`config.mk`:
```
export PLATFORM = ihp-sg13g2
export DESIGN_NAME = alu_serial
export DESIGN_NICKNAME = d
export VERILOG_FILES = /design/src/rtl/alu_serial.sv
export SDC_FILE = /design/constraint.sdc
export NUM_CORES = 1
export LEC_CHECK = 0
export ABC_AREA = 0
export BUFFER_PORTS_ARGS = -buffer_cell sg13g2_buf_2
export CAP_MARGIN = 20
export CORE_MARGIN = 18
export CORE_UTILIZATION = 58
export CTS_BUF_LIST = sg13g2_buf_8
export DETAILED_ROUTE_END_ITERATION = 8
export PLACE_DENSITY = 0.88
export SYNTH_ARGS = -nofsm -noshare
export SYNTH_HDL_FRONTEND = slang
export SYNTH_SLANG_ARGS = --single-unit
```
`constraint.sdc`:
```
create_clock -name clk -period 2 [get_ports clk]
set_input_delay 0.4 -clock clk [delete_from_list [all_inputs] [get_ports clk]]
set_output_delay 0.4 -clock clk [all_outputs]
set_load 0.02 [all_outputs]
```
`src/rtl/alu_serial.sv`:
```
// alu_serial: digit-serial ALU. Processes a WIDTH-bit operation SLICE bits per clock
// (N = WIDTH/SLICE slice cycles), holding the inter-slice carry in a register.
// A persistent carry flag C supports multi-word ADC/SBB chains.
//
// Ports:
//   clk        rising-edge clock
//   reset      asynchronous active-high reset
//   in_valid   operation request; accepted only while in_ready is high (IDLE)
//   in_ready   high only in IDLE
//   op         000 ADD, 001 SUB, 010 AND, 011 OR, 100 XOR, 101 ADC, 110 SBB, 111 PASS
//   i0, i1     operands, captured on accept
//   out_valid  result available (DONE)
//   out_ready  consumer accepts result
//   o          result
//   cout       carry out of the MSB (arith ops; SUB/SBB give NOT borrow), 0 otherwise
//   zero, neg, ovf  status flags
//
// Configuration macro: ALU_FLAGS_EN. When defined, zero/neg/ovf are computed and
// registered; when undefined they are tied to 0 and their logic is absent.

module alu_serial #(
  parameter int unsigned WIDTH = 16,
  parameter int unsigned SLICE = 4
) (
  input  logic             clk,
  input  logic             reset,
  input  logic             in_valid,
  output logic             in_ready,
  input  logic [2:0]       op,
  input  logic [WIDTH-1:0] i0,
  input  logic [WIDTH-1:0] i1,
  output logic             out_valid,
  input  logic             out_ready,
  output logic [WIDTH-1:0] o,
  output logic             cout,
  output logic             zero,
  output logic             neg,
  output logic             ovf
);

  localparam int unsigned N    = WIDTH / SLICE;
  localparam int unsigned IdxW = (N > 1) ? $clog2(N) : 1;

  localparam logic [2:0] OpAdd  = 3'b000;
  localparam logic [2:0] OpSub  = 3'b001;
  localparam logic [2:0] OpAnd  = 3'b010;
  localparam logic [2:0] OpOr   = 3'b011;
  localparam logic [2:0] OpXor  = 3'b100;
  localparam logic [2:0] OpAdc  = 3'b101;
  localparam logic [2:0] OpSbb  = 3'b110;
  localparam logic [2:0] OpPass = 3'b111;

  typedef enum logic [1:0] {StIdle, StRun, StDone} state_e;

  state_e            state_q, state_d;
  logic [2:0]        op_q, op_d;
  logic [WIDTH-1:0]  a_q, a_d;
  logic [WIDTH-1:0]  b_q, b_d;
  logic [IdxW-1:0]   idx_q, idx_d;
  logic              carry_q, carry_d;
  logic [WIDTH-1:0]  o_q, o_d;
  logic              cout_q, cout_d;
  logic              c_flag_q, c_flag_d;
`ifdef ALU_FLAGS_EN
  logic              zero_q, zero_d;
  logic              neg_q, neg_d;
  logic              ovf_q, ovf_d;
  logic              carry_msb_in;
`endif

  logic              in_arith;
  logic              in_inv;
  logic              in_cin;
  logic              run_arith;
  logic [SLICE-1:0]  slice_a;
  logic [SLICE-1:0]  slice_b;
  logic [SLICE:0]    slice_sum;
  logic [SLICE-1:0]  slice_res;
  logic [WIDTH-1:0]  res_next;
  logic              last_slice;

  always_comb begin
    // Decode of the incoming request
    in_arith = (op == OpAdd) || (op == OpSub) || (op == OpAdc) || (op == OpSbb);
    in_inv   = (op == OpSub) || (op == OpSbb);
    unique case (op)
      OpSub:        in_cin = 1'b1;
      OpAdc, OpSbb: in_cin = c_flag_q;
      default:      in_cin = 1'b0;
    endcase

    run_arith = (op_q == OpAdd) || (op_q == OpSub) || (op_q == OpAdc) || (op_q == OpSbb);

    // Operands shift right each RUN cycle, so the active slice is always the low bits
    slice_a   = a_q[SLICE-1:0];
    slice_b   = b_q[SLICE-1:0];
    slice_sum = {1'b0, slice_a} + {1'b0, slice_b} + {{SLICE{1'b0}}, carry_q};

    unique case (op_q)
      OpAnd:   slice_res = slice_a & slice_b;
      OpOr:    slice_res = slice_a | slice_b;
      OpXor:   slice_res = slice_a ^ slice_b;
      OpPass:  slice_res = slice_b;
      default: slice_res = slice_sum[SLICE-1:0];
    endcase

    // Result fills in from the top; after N shifts it is fully aligned
    res_next   = (o_q >> SLICE) | (WIDTH'(slice_res) << (WIDTH - SLICE));
    last_slice = (idx_q == IdxW'(N - 1));

`ifdef ALU_FLAGS_EN
    // Sum bit = a ^ b ^ carry-in, so the carry into the MSB is recoverable from it
    carry_msb_in = slice_a[SLICE-1] ^ slice_b[SLICE-1] ^ slice_sum[SLICE-1];
`endif

    state_d  = state_q;
    op_d     = op_q;
    a_d      = a_q;
    b_d      = b_q;
    idx_d    = idx_q;
    carry_d  = carry_q;
    o_d      = o_q;
    cout_d   = cout_q;
    c_flag_d = c_flag_q;
`ifdef ALU_FLAGS_EN
    zero_d   = zero_q;
    neg_d    = neg_q;
    ovf_d    = ovf_q;
`endif

    unique case (state_q)
      StIdle: begin
        if (in_valid) begin
          op_d    = op;
          a_d     = i0;
          b_d     = in_inv ? ~i1 : i1;
          idx_d   = '0;
          carry_d = in_arith ? in_cin : 1'b0;
          state_d = StRun;
        end
      end
      StRun: begin
        a_d     = a_q >> SLICE;
        b_d     = b_q >> SLICE;
        o_d     = res_next;
        carry_d = run_arith ? slice_sum[SLICE] : 1'b0;
        idx_d   = idx_q + IdxW'(1);
        if (last_slice) begin
          state_d = StDone;
          cout_d  = run_arith & slice_sum[SLICE];
          if (run_arith) begin
            c_flag_d = slice_sum[SLICE];
          end
`ifdef ALU_FLAGS_EN
          zero_d = (res_next == '0);
          neg_d  = res_next[WIDTH-1];
          ovf_d  = run_arith & (carry_msb_in ^ slice_sum[SLICE]);
`endif
        end
      end
      StDone: begin
        if (out_ready) begin
          state_d = StIdle;
        end
      end
      default: state_d = StIdle;
    endcase

    in_ready  = (state_q == StIdle);
    out_valid = (state_q == StDone);
    o         = o_q;
    cout      = cout_q;
`ifdef ALU_FLAGS_EN
    zero      = zero_q;
    neg       = neg_q;
    ovf       = ovf_q;
`else
    zero      = 1'b0;
    neg       = 1'b0;
    ovf       = 1'b0;
`endif
  end

  always_ff @(posedge clk or posedge reset) begin
    if (reset) begin
      state_q  <= StIdle;
      op_q     <= 3'b000;
      a_q      <= '0;
      b_q      <= '0;
      idx_q    <= '0;
      carry_q  <= 1'b0;
      o_q      <= '0;
      cout_q   <= 1'b0;
      c_flag_q <= 1'b0;
`ifdef ALU_FLAGS_EN
      zero_q   <= 1'b0;
      neg_q    <= 1'b0;
      ovf_q    <= 1'b0;
`endif
    end else begin
      state_q  <= state_d;
      op_q     <= op_d;
      a_q      <= a_d;
      b_q      <= b_d;
      idx_q    <= idx_d;
      carry_q  <= carry_d;
      o_q      <= o_d;
      cout_q   <= cout_d;
      c_flag_q <= c_flag_d;
`ifdef ALU_FLAGS_EN
      zero_q   <= zero_d;
      neg_q    <= neg_d;
      ovf_q    <= ovf_d;
`endif
    end
  end

endmodule

```
# --- After elaboration in Yosys (flattened, before gate mapping) ---
# Cells that the tools add are included.
op_classes:
  add_sub_neg: 3
  n_eq_ne: 16
  muxes: 17
  n_bitwise: 6
  n_reduce_logical: 17
op_table:
  columns: ["op", "n"]
  rows:
  - ["one-hot mux 16 bit (2 select lines)", 2]
  - ["2-to-1 mux 16 bit", 3]
  - ["equality test 3 bit, second input constant", 6]
  - ["inverter 16 bit", 1]
  - ["bitwise OR 12 x 16 -> 16 bit", 1]
  - ["one-hot mux 4 bit (4 select lines)", 1]
  - ["2-to-1 mux 2 bit", 4]
  - ["logical OR 1 bit", 7]
  - ["equality test 3 x 1 -> 1 bit, second input constant", 2]
  - ["equality test 3 x 2 -> 1 bit, second input constant", 2]
  - ["zero test 3 bit", 2]
  - ["one-hot mux 2 bit (3 select lines)", 1]
  - ["AND reduction 2 bit", 3]
  - ["AND reduction 3 bit", 2]
  - ["adder 4 x 4 -> 5 bit", 1]
  - ["adder 5 x 1 -> 5 bit", 1]
  - ["bitwise AND 4 bit", 1]
  - ["equality test 2 bit, second input constant", 2]
  - ["inequality test 2 bit, second input constant", 2]
  - ["bitwise OR 4 bit", 1]
  - ["one-hot mux 1 bit (2 select lines)", 2]
  - ["one-hot mux 2 bit (2 select lines)", 1]
  - ["bitwise XOR 4 bit", 1]
  - ["2-to-1 mux 1 bit", 3]
  - ["other kinds (7)", 7]
word_totals:
  ff_bits: 58
  input_bits: 39
  out_inout_bits: 22
  elab_cells: 68

# --- Longest topological paths before layout ---
# Gate-level depths: netlist of the first run.
logic_depth:
  depth_word: 7
  ltp_mapped: 6
  mapped_depth_nobuf: 5

# --- Least setup slack after synthesis of the first run ---
# No wires, ideal clock.
synth_path:
  kind: "input-to-reg"
  start: "in op[0]"
  end: "reg b_q[9]"
  setup_ps: 131
  t_arrival_ps: 1080
  required_ps: 1869
  slack_ps: 789
  stages: 6
  n_path_buf: 2
  path_cell_list: "nand2b_1 mux2_1 buf_1 buf_2 xor2_1 o21ai_1"
synth_via:
  elab_chain_len: 5
  word_cells_on_any_way: 6
  cone_classes: "eq/ne (2); mux (3); reduce/logical (1)"
synth_lines:
  columns: ["item", "line", "source"]
  rows:
  - ["start, declared", "29", "input logic [2:0] op,"]
  - ["equality test 3 x 1 -> 1 bit / equality test 3 bit (equally long branches)", "85", "in_inv = (op == OpSub) || (op == OpSbb);"]
  - ["logical OR 1 bit *", "85", null]
  - ["2-to-1 mux 16 bit *", "136", "b_d = in_inv ? ~i1 : i1;"]
  - ["2-to-1 mux 16 bit *", "133", "if (in_valid) begin"]
  - ["one-hot mux 16 bit (2 select lines) *", "131", "unique case (state_q)"]
  - ["end signal, assigned", "189", "b_q <= '0;"]
  - ["end signal, assigned", "204", "b_q <= b_d;"]
  - ["end, declared", "58", "logic [WIDTH-1:0] b_q, b_d;"]
# Mark *: on every way between the ends. The rest lies on a longest branch, timed or not. The select of a mux whose other input is x is not followed.
# A chain may end at the register's enable or synchronous reset.

# --- Worst setup path after layout of the first run ---
layout_path:
  start: "reg state_q[0]"
  end: "reg o_q[13], in the netlist o[13]"
layout_via:
  elab_chain_len: 1
layout_lines:
  columns: ["item", "line", "source"]
  rows:
  - ["start, declared", "55", "state_e state_q, state_d;"]
  - ["start signal, assigned", "186", "state_q <= StIdle;"]
  - ["start signal, assigned", "201", "state_q <= state_d;"]
  - ["equality test 2 x 1 -> 1 bit", "131", null]
  - ["end signal, assigned", "192", "o_q <= '0;"]
  - ["end signal, assigned", "207", "o_q <= o_d;"]
  - ["end, declared", "61", "logic [WIDTH-1:0] o_q, o_d;"]
# No other way between the ends.

==> results of run 1 <==
[cells by family after synthesis]
family | after synthesis | share of synthesized area [%]
AO/OA/AOI/OAI | 84 | 15.0
XOR/XNOR | 20 | 5.05
buffers and inverters | 58 | 6.84
flip-flops | 58 | 49.4
multiplexers | 30 | 9.46
other | 1 | 0.126
AND/OR/NAND/NOR | 93 | 14.1
[path summary, 6_finish.rpt]
path | endpoint | cells after the start
max | o[13] | 6
max reg2reg | o[13] | 6
min | a_q[9] | 2
min in group asynchronous | state_q[0] | 2
min reg2reg | a_q[9] | 2
max in group asynchronous | o[1] | 4
[area by class of cell]
class / instances / area [um2] / area share [%]
flip-flops and latches: 58 / 2840 / 42.3
multi-input cells: 227 / 2510 / 37.4
repair buffers: 95 / 798 / 11.9
clock buffers: 17 / 401 / 5.98
inverters: 19 / 103 / 1.54
clock inverters: 6 / 32.7 / 0.487
tie cells: 3 / 21.8 / 0.324
[flip-flops by register name, indices dropped and copies added (netlist names)]
signal / flops
b_q: 16
cout: 1
state_q: 2
idx_q: 2
c_flag_q: 1
a_q: 16
carry_q: 1
o: 16
op_q: 3
[Yosys cell counts, types with 6 or more instances]
cell,count,area share [%]
nor4_1,7,1.3
xor2_1,13,3.3
nand3_1,7,1.1
nand2b_1,11,1.7
a22oi_1,27,5.1
xnor2_1,7,1.8
a221oi_1,6,1.5
inv_1,19,1.8
dfrbpq_1,58,49
a21oi_1,16,2.5
nor2_1,20,2.5
and2_1,12,1.9
buf_1,35,4.4
mux2_1,30,9.5
o21ai_1,30,4.7
nand2_1,17,2.1
[stage by stage]
step	area [um2]	utilization (%)	worst slack [ns]	hold WS, ns
floorplan	5770	-	0.375	0.262
global placement	6280	64.3	0.567	0.272
detailed placement	6280	64.3	0.552	0.277
CTS	6710	68.7	0.595	0.284
global route	6710	68.7	0.448	0.309
finish	6710	68.7	0.612	0.285
[power by group through the flow]
stage | clock network, W | logic [W] | registers (W)
after floorplan | 0 | 0.00150 | 0.00252
after global placement | 0 | 0.00183 | 0.00260
after detailed placement | 0 | 0.00191 | 0.00262
after CTS | 0.000976 | 0.00192 | 0.00262
after global routing | 0.00102 | 0.00213 | 0.00267
final | 0.000955 | 0.00192 | 0.00261
[critical path, stage by stage, from the launching register on]
cell      delay [ns]
dfrbpq_1        0.24
nor2b_1         0.32
buf_1           0.26
and2_1          0.14
o21ai_1         0.05
nor4_1          0.17
a221oi_1        0.07
[layer usage]
metal   global-route usage [%]  vias up  part of all wire, %
Metal1                       -     1389                    -
Metal5                       0        -                    0
Metal2                    22.0     1194                   51
Metal4                   0.103        0                  5.8
Metal3                    12.5      106                   43
==> out/metrics.yaml, run 1 <==
outcome:
  outcome: "finished, violations left"
  violations: "max-fanout violations"
hold_path:
  hold_start: "a_q[9]"
  hold_path_class: "flop to flop"
synthesis:
  syn_area_um2: 5750
  synth-seq-cells: 58
  yosysWarnings: 1
  ys_seq_area_share_pct: 49.4
  ys.flop_type: "dfrbpq_1"
  syn_area_per_cell_um2: 16.7
  yosysUniqueCellTypes: 28
  syn_inst: 344
grt:
  grt_antenna_before_repair: 0
  grt-ovfl-total: 0
  grt_pass1_wl_um: 16900
  grt_max_degree: 17
  grt_use_total_pct: 8.38
  grt_pass1_vias: 2729
floorplan:
  die_x_um: 136
  io_pins: 61
  rows: 26
  start_util_pct: 58.9
  taps: 0
  die_area_um2: 18400
  fp.dieH_um: 136
  core-area_um2: 9770
clock_tree:
  cts_setup_buffers: 0
  path_clk_slew_ns: 0.03
  htreeDepth: 4
  cts_max_path_buffers: 2
  holdBufCountCts: 0
  cts-buffers-inserted: 17
  root_buffer: "buf_8"
  clock_latency_ns: 0.22
  cts_resized: 0
  tritoncts: "built"
  clock-sinks: 58
timing:
  maxSlewViolCount: 0
  max_slew_margin_pct: 87.1
  finalCriticalPeriod_ns: 1.39
  tightest_slew_ns: 0.323
  drv_fanout: 1
  timing.final.crit_share_pct: 69.4
  hold_violations: 0
  fin_tns_setup_ns: 0
  fmax_mhz: 720
  finalSetupViolCount: 0
  rsz0062_at_grt: "false"
  fin_skew_ns: 0.00860
pwr:
  ir_drop_uv: 6150
  swShare_pct: 29.8
  powerDensity_nw_per_um2: 817
  power_w: 0.00548
  p_switching_w: 0.00163
  power.leakage_nw: 236
  pwr-share-clk_pct: 17.4
  internal-power_w: 0.00385
  pwr-share-comb_pct: 35.0
  power_frac_seq_pct: 47.6
critical_path:
  startpoint_type: "flop"
  path_max_fanout: 8
  crit_path_end_kind: "flop"
  startpoint: "state_q[0]"
  worst-r2r-setup-slack_ns: 0.61
  arrival_ns: 1.48
  path_class: "flop to flop"
  required_ns: 2.09
  r2r_start: "state_q[0]"
routing:
  drt_iter0_drc: 210
  drc: 0
  avgViaCountPerCell: 6.33
  vias: 2689
  dr.pass1.iters: 4
  metal2Wirelength_um: 5300
  wl_metal4_um: 606
  antenna_left: 0
  wl_metal3_um: 4540
  wl_per_cell_um: 24.6
  wl_um: 10500
placement:
  port_buffers: 57
  placed_cells: 402
  dp_hpwl_um: 8180
  routabilityCongestion: 0.539
finish:
  fin_cells: 425
  nFillCells: 463
  nNetsFinal: 460
  area_growth_pct: 16.6
  final_cell_mix: "buf_2 (60), dfrbpq_1 (58), buf_1 (35)"
  drive_gt1_share_pct: 18.4
  final_common_cell: "buf_2"
  num_antenna_cells: 0
job:
  cap_violations: 0
Note: power is estimated with default switching activity, not from simulation.
==> run 2, diff against run 1 <==
==> config.mk (replaced) <==
export PLATFORM = ihp-sg13g2
export DESIGN_NAME = alu_serial
export DESIGN_NICKNAME = d
export VERILOG_FILES = /design/src/rtl/alu_serial.sv
export SDC_FILE = /design/constraint.sdc
export NUM_CORES = 1
export LEC_CHECK = 0
export ABC_AREA = 1
export BUFFER_PORTS_ARGS = -buffer_cell sg13g2_buf_2
export CAP_MARGIN = 20
export CORE_MARGIN = 18
export CORE_UTILIZATION = 52
export CTS_BUF_LIST = sg13g2_buf_8
export DETAILED_ROUTE_END_ITERATION = 8
export PLACE_DENSITY = 0.84
export SYNTH_ARGS = -nofsm -noshare
export SYNTH_HDL_FRONTEND = slang
export SYNTH_SLANG_ARGS = --single-unit
==> constraint.sdc (replaced) <==
create_clock -name clk -period 1.1 [get_ports clk]
set_input_delay 0.22 -clock clk [delete_from_list [all_inputs] [get_ports clk]]
set_output_delay 0.22 -clock clk [all_outputs]
set_load 0.02 [all_outputs]
==> run 2 against run 1 <==
Against the previous run:
- critical path depth grew 2
- global-route usage shrank 0.63 points
- die area grew 4.2%
- synthesized cell count grew 2.6%
- maximum frequency grew 35%
- first-iteration DRC count shrank 0.95%
- critical endpoint is now c_flag_q
- the flow still finishes with violations (max-fanout violations)
- combinational power grew 91%
- clock-buffer cell count is the same
- register-to-register slack lost 0.54 ns
- final area shrank 1.1%
- power grew 84%
==> out/metrics.yaml, run 2 <==
outcome:
  outcome: "finished, violations left"
  violations: "max-fanout violations"
critical_path:
  startpoint_type: "flop"
  path_buf_inv: 0  # -1
  critPathSlowestCell: "dfrbpq_2"
  critical_path.cell_chain: "nor2_2 > o21ai_1 > nand2_2 > nand3_1 > nand3_1 > nand2_2 > nand3_1 > nand2_1"
  arrival_ns: 1.13  # -0.35 ns
  path_max_fanout: 3  # -5
  required_ns: 1.20  # -0.89 ns
  path_class: "flop to flop"
  worst-path-stages: 8  # +2
  rr_worst_depth: 8  # +2
  cp_top_family: "simple AND/OR/NAND/NOR gates"
  crit_path_end_kind: "flop"
  cpPeakStageDelay_ns: 0.20  # -0.12 ns
  crit_path_frequent_cell: "nand3_1"
finish:
  fin_cells: 455  # +7.1%
  utilization_pct: 66.3  # -2.4 points
  drive_gt1_share_pct: 23.7  # +5.4 points
  area_growth_pct: 21.6
  final_common_cell: "o21ai_1"
  final_cell_mix: "o21ai_1 (68), buf_2 (67), dfrbpq_1 (54)"
  nNetsFinal: 490  # +6.5%
  fin_area_um2: 6640  # -1.1%
  num_antenna_cells: 0  # unchanged
hold_path:
  hold_path_class: "input pin to flop"
  whs_path_depth: 3  # +1
synthesis:
  yosysWarnings: 1  # unchanged
  synth_largest_area_cell: "dfrbpq_1"
  syn_area_um2: 5460  # -5.2%
  synthTopCellsByCount: "o21ai_1 (68), dfrbpq_1 (58), inv_1 (42)"
  post-synth-top-count-cell: "o21ai_1"
  syn_inst: 353  # +2.6%
  synth-seq-cells: 58  # unchanged
  ys_seq_area_share_pct: 52.1  # +2.7 points
  yosysUniqueCellTypes: 27  # -3.6%
  netlist.area_leader.share_pct: 52.1  # +2.7 points
  synthTopCellsByArea: "dfrbpq_1 (52%), o21ai_1 (11%), a21oi_1 (5.0%)"
  ys.flop_type: "dfrbpq_1"
  syn_area_per_cell_um2: 15.5  # -7.6%
grt:
  grt_pass1_vias: 2711  # -0.66%
  grt_use_total_pct: 7.75  # -0.63 points
  grt_max_degree: 17  # unchanged
  grt-ovfl-total: 0  # unchanged
  grt_antenna_before_repair: 0  # unchanged
  grt_pass1_wl_um: 16600  # -2.0%
placement:
  dp_slack_ns: 0.0328  # -0.520 ns
  routabilityCongestion: 0.507  # -5.9%
  port_buffers: 57  # unchanged
  placed_cells: 426  # +6.0%
  dp_hpwl_um: 8020  # -2.0%
  place_area_um2: 6150  # -2.1%
routing:
  dr.pass1.iters: 4  # unchanged
  wl_metal3_um: 4370  # -3.9%
  wl_per_cell_um: 22.8  # -7.4%
  drt_iter0_drc: 208  # -0.95%
  avgViaCountPerCell: 5.80  # -8.4%
  vias: 2638  # -1.9%
  metal2Wirelength_um: 5480  # +3.4%
  wl_um: 10400  # -0.90%
  routed.top_layer: "Metal5"
  wl_metal4_um: 467  # -23%
  antenna_left: 0  # unchanged
  drc: 0  # unchanged
clock_tree:
  tritoncts: "built"
  cts-buffers-inserted: 17  # unchanged
  clock-sinks: 58  # unchanged
  clock_latency_ns: 0.22  # about the same
  cts_max_path_buffers: 2  # unchanged
  path_clk_slew_ns: 0.03  # about the same
  root_buffer: "buf_8"
  htreeDepth: 4  # unchanged
floorplan:
  io_pins: 61  # unchanged
  start_util_pct: 54.6  # -4.4 points
  fp.dieH_um: 138  # +2.1%
  taps: 0  # unchanged
  rows: 26  # unchanged
  die_x_um: 138  # +2.1%
  die_area_um2: 19200  # +4.2%
  core-area_um2: 10000  # +2.4%
timing:
  timing.final.crit_share_pct: 93.6  # +24 points
  fin_skew_ns: 0.00714  # -0.00146 ns
  fin_ws_ns: 0.0704  # -0.541 ns
  rsz0062_at_grt: "true"
  maxSlewViolCount: 0  # unchanged
  fmax_mhz: 971  # +35%
  tightest_slew_ns: 0.220  # -0.103 ns
  hold_violations: 0  # unchanged
  finalCriticalPeriod_ns: 1.03  # -0.359 ns
  finalSetupViolCount: 0  # unchanged
  max_slew_margin_pct: 91.2  # +4.1 points
  drv_fanout: 1  # unchanged
pwr:
  swShare_pct: 30.8  # +0.95 points
  power_frac_seq_pct: 46.2  # -1.4 points
  power_w: 0.0101  # +84%
  pwr-share-clk_pct: 17.3  # about the same
  power.leakage_nw: 257  # +9.2%
  powerDensity_nw_per_um2: 1520  # +86%
  p_switching_w: 0.00309  # +89%
  pwr-share-comb_pct: 36.5  # +1.5 points
  internal-power_w: 0.00697  # +81%
  ir_drop_uv: 13100  # +110%
job:
  cap_violations: 0  # unchanged
-- run 2: cell types whose count changed in the layout (fill, tap and decap cells not counted), moves of 5 or more --
cell     change
xor2_1      -13
inv_1       +22
nor4_1       -7
nand2_2      +5
nand2_1     +15
o21ai_1     +38
buf_2        +7
a22oi_1     -24
a21oi_1     +14
xnor2_1      +7
mux2_1      -21
and2_1      -11
-- run 2: cells by family after synthesis --
| logic type | after synthesis | synth area share [%] |
|---|---|---|
| xor gates and xnor gates | 14 | 3.72 |
| DFF | 58 | 52.1 |
| other | 1 | 0.133 |
| muxes | 9 | 2.99 |
| buffers and inverters | 76 | 9.58 |
| AOI/OAI and AO/OA | 108 | 18.6 |
| and+or+nand+nor | 87 | 12.9 |
-- run 2: routing by layer --
metal	vias up	GRT usage, %
Metal1	1391	-
Metal2	1178	20.3
Metal3	66	11.7
Metal4	3	0
Metal5	-	0
-- run 2: power by group through the flow --
| stage | Clock (W) | Combinational (W) | Sequential, W |
|---|---|---|---|
| final | 0.00174 | 0.00367 | 0.00465 |
| after global routing | 0.00189 | 0.00407 | 0.00473 |
| after CTS | 0.00178 | 0.00357 | 0.00464 |
| after detailed placement | 0 | 0.00354 | 0.00466 |
| after global placement | 0 | 0.00338 | 0.00461 |
| after floorplan | 0 | 0.00247 | 0.00459 |
-- run 2: timing repair --
action | in CTS | in global routing
gates resized for setup | 0 | 6
setup buffers | 0 | 6
hold endpoints to repair | 0 | 0
setup endpoints to repair | 0 | 8
hold buffers | 0 | 0
-- run 2: final timing paths --
check                           end     from  slack (ns)
max reg2reg                c_flag_q   a_q[0]        0.07
max                        c_flag_q   a_q[0]        0.07
max in group asynchronous   op_q[0]    reset        0.52
min reg2reg                 a_q[10]  a_q[10]        0.29
min                         a_q[14]   i0[14]        0.17
min in group asynchronous    b_q[5]    reset        0.28
-- run 2: layout make-up --
| type | instances | area [um2] |
|---|---|---|
| multi-input cells | 218 | 2090 |
| clock inverters | 6 | 32.7 |
| flip-flops and latches | 58 | 2850 |
| tie cells | 3 | 21.8 |
| inverters | 46 | 267 |
| clock buffers | 17 | 401 |
| fillers | 492 | 3370 |
| repair buffers | 107 | 976 |
-- run 2: per-stage QoR --
stage	hold slack (ns)	setup TNS (ns)
final	0.169	0
after global routing	0.157	-0.0170
after CTS	0.159	0
after detailed placement	0.285	0
after global placement	0.277	0
after floorplan	0.265	0
-- run 2: worst register-to-register path: stages (launching register included) --
cell,delay [ns]
dfrbpq_2,0.20
nor2_2,0.05
o21ai_1,0.14
nand2_2,0.09
nand3_1,0.06
nand3_1,0.13
nand2_2,0.07
nand3_1,0.12
nand2_1,0.05
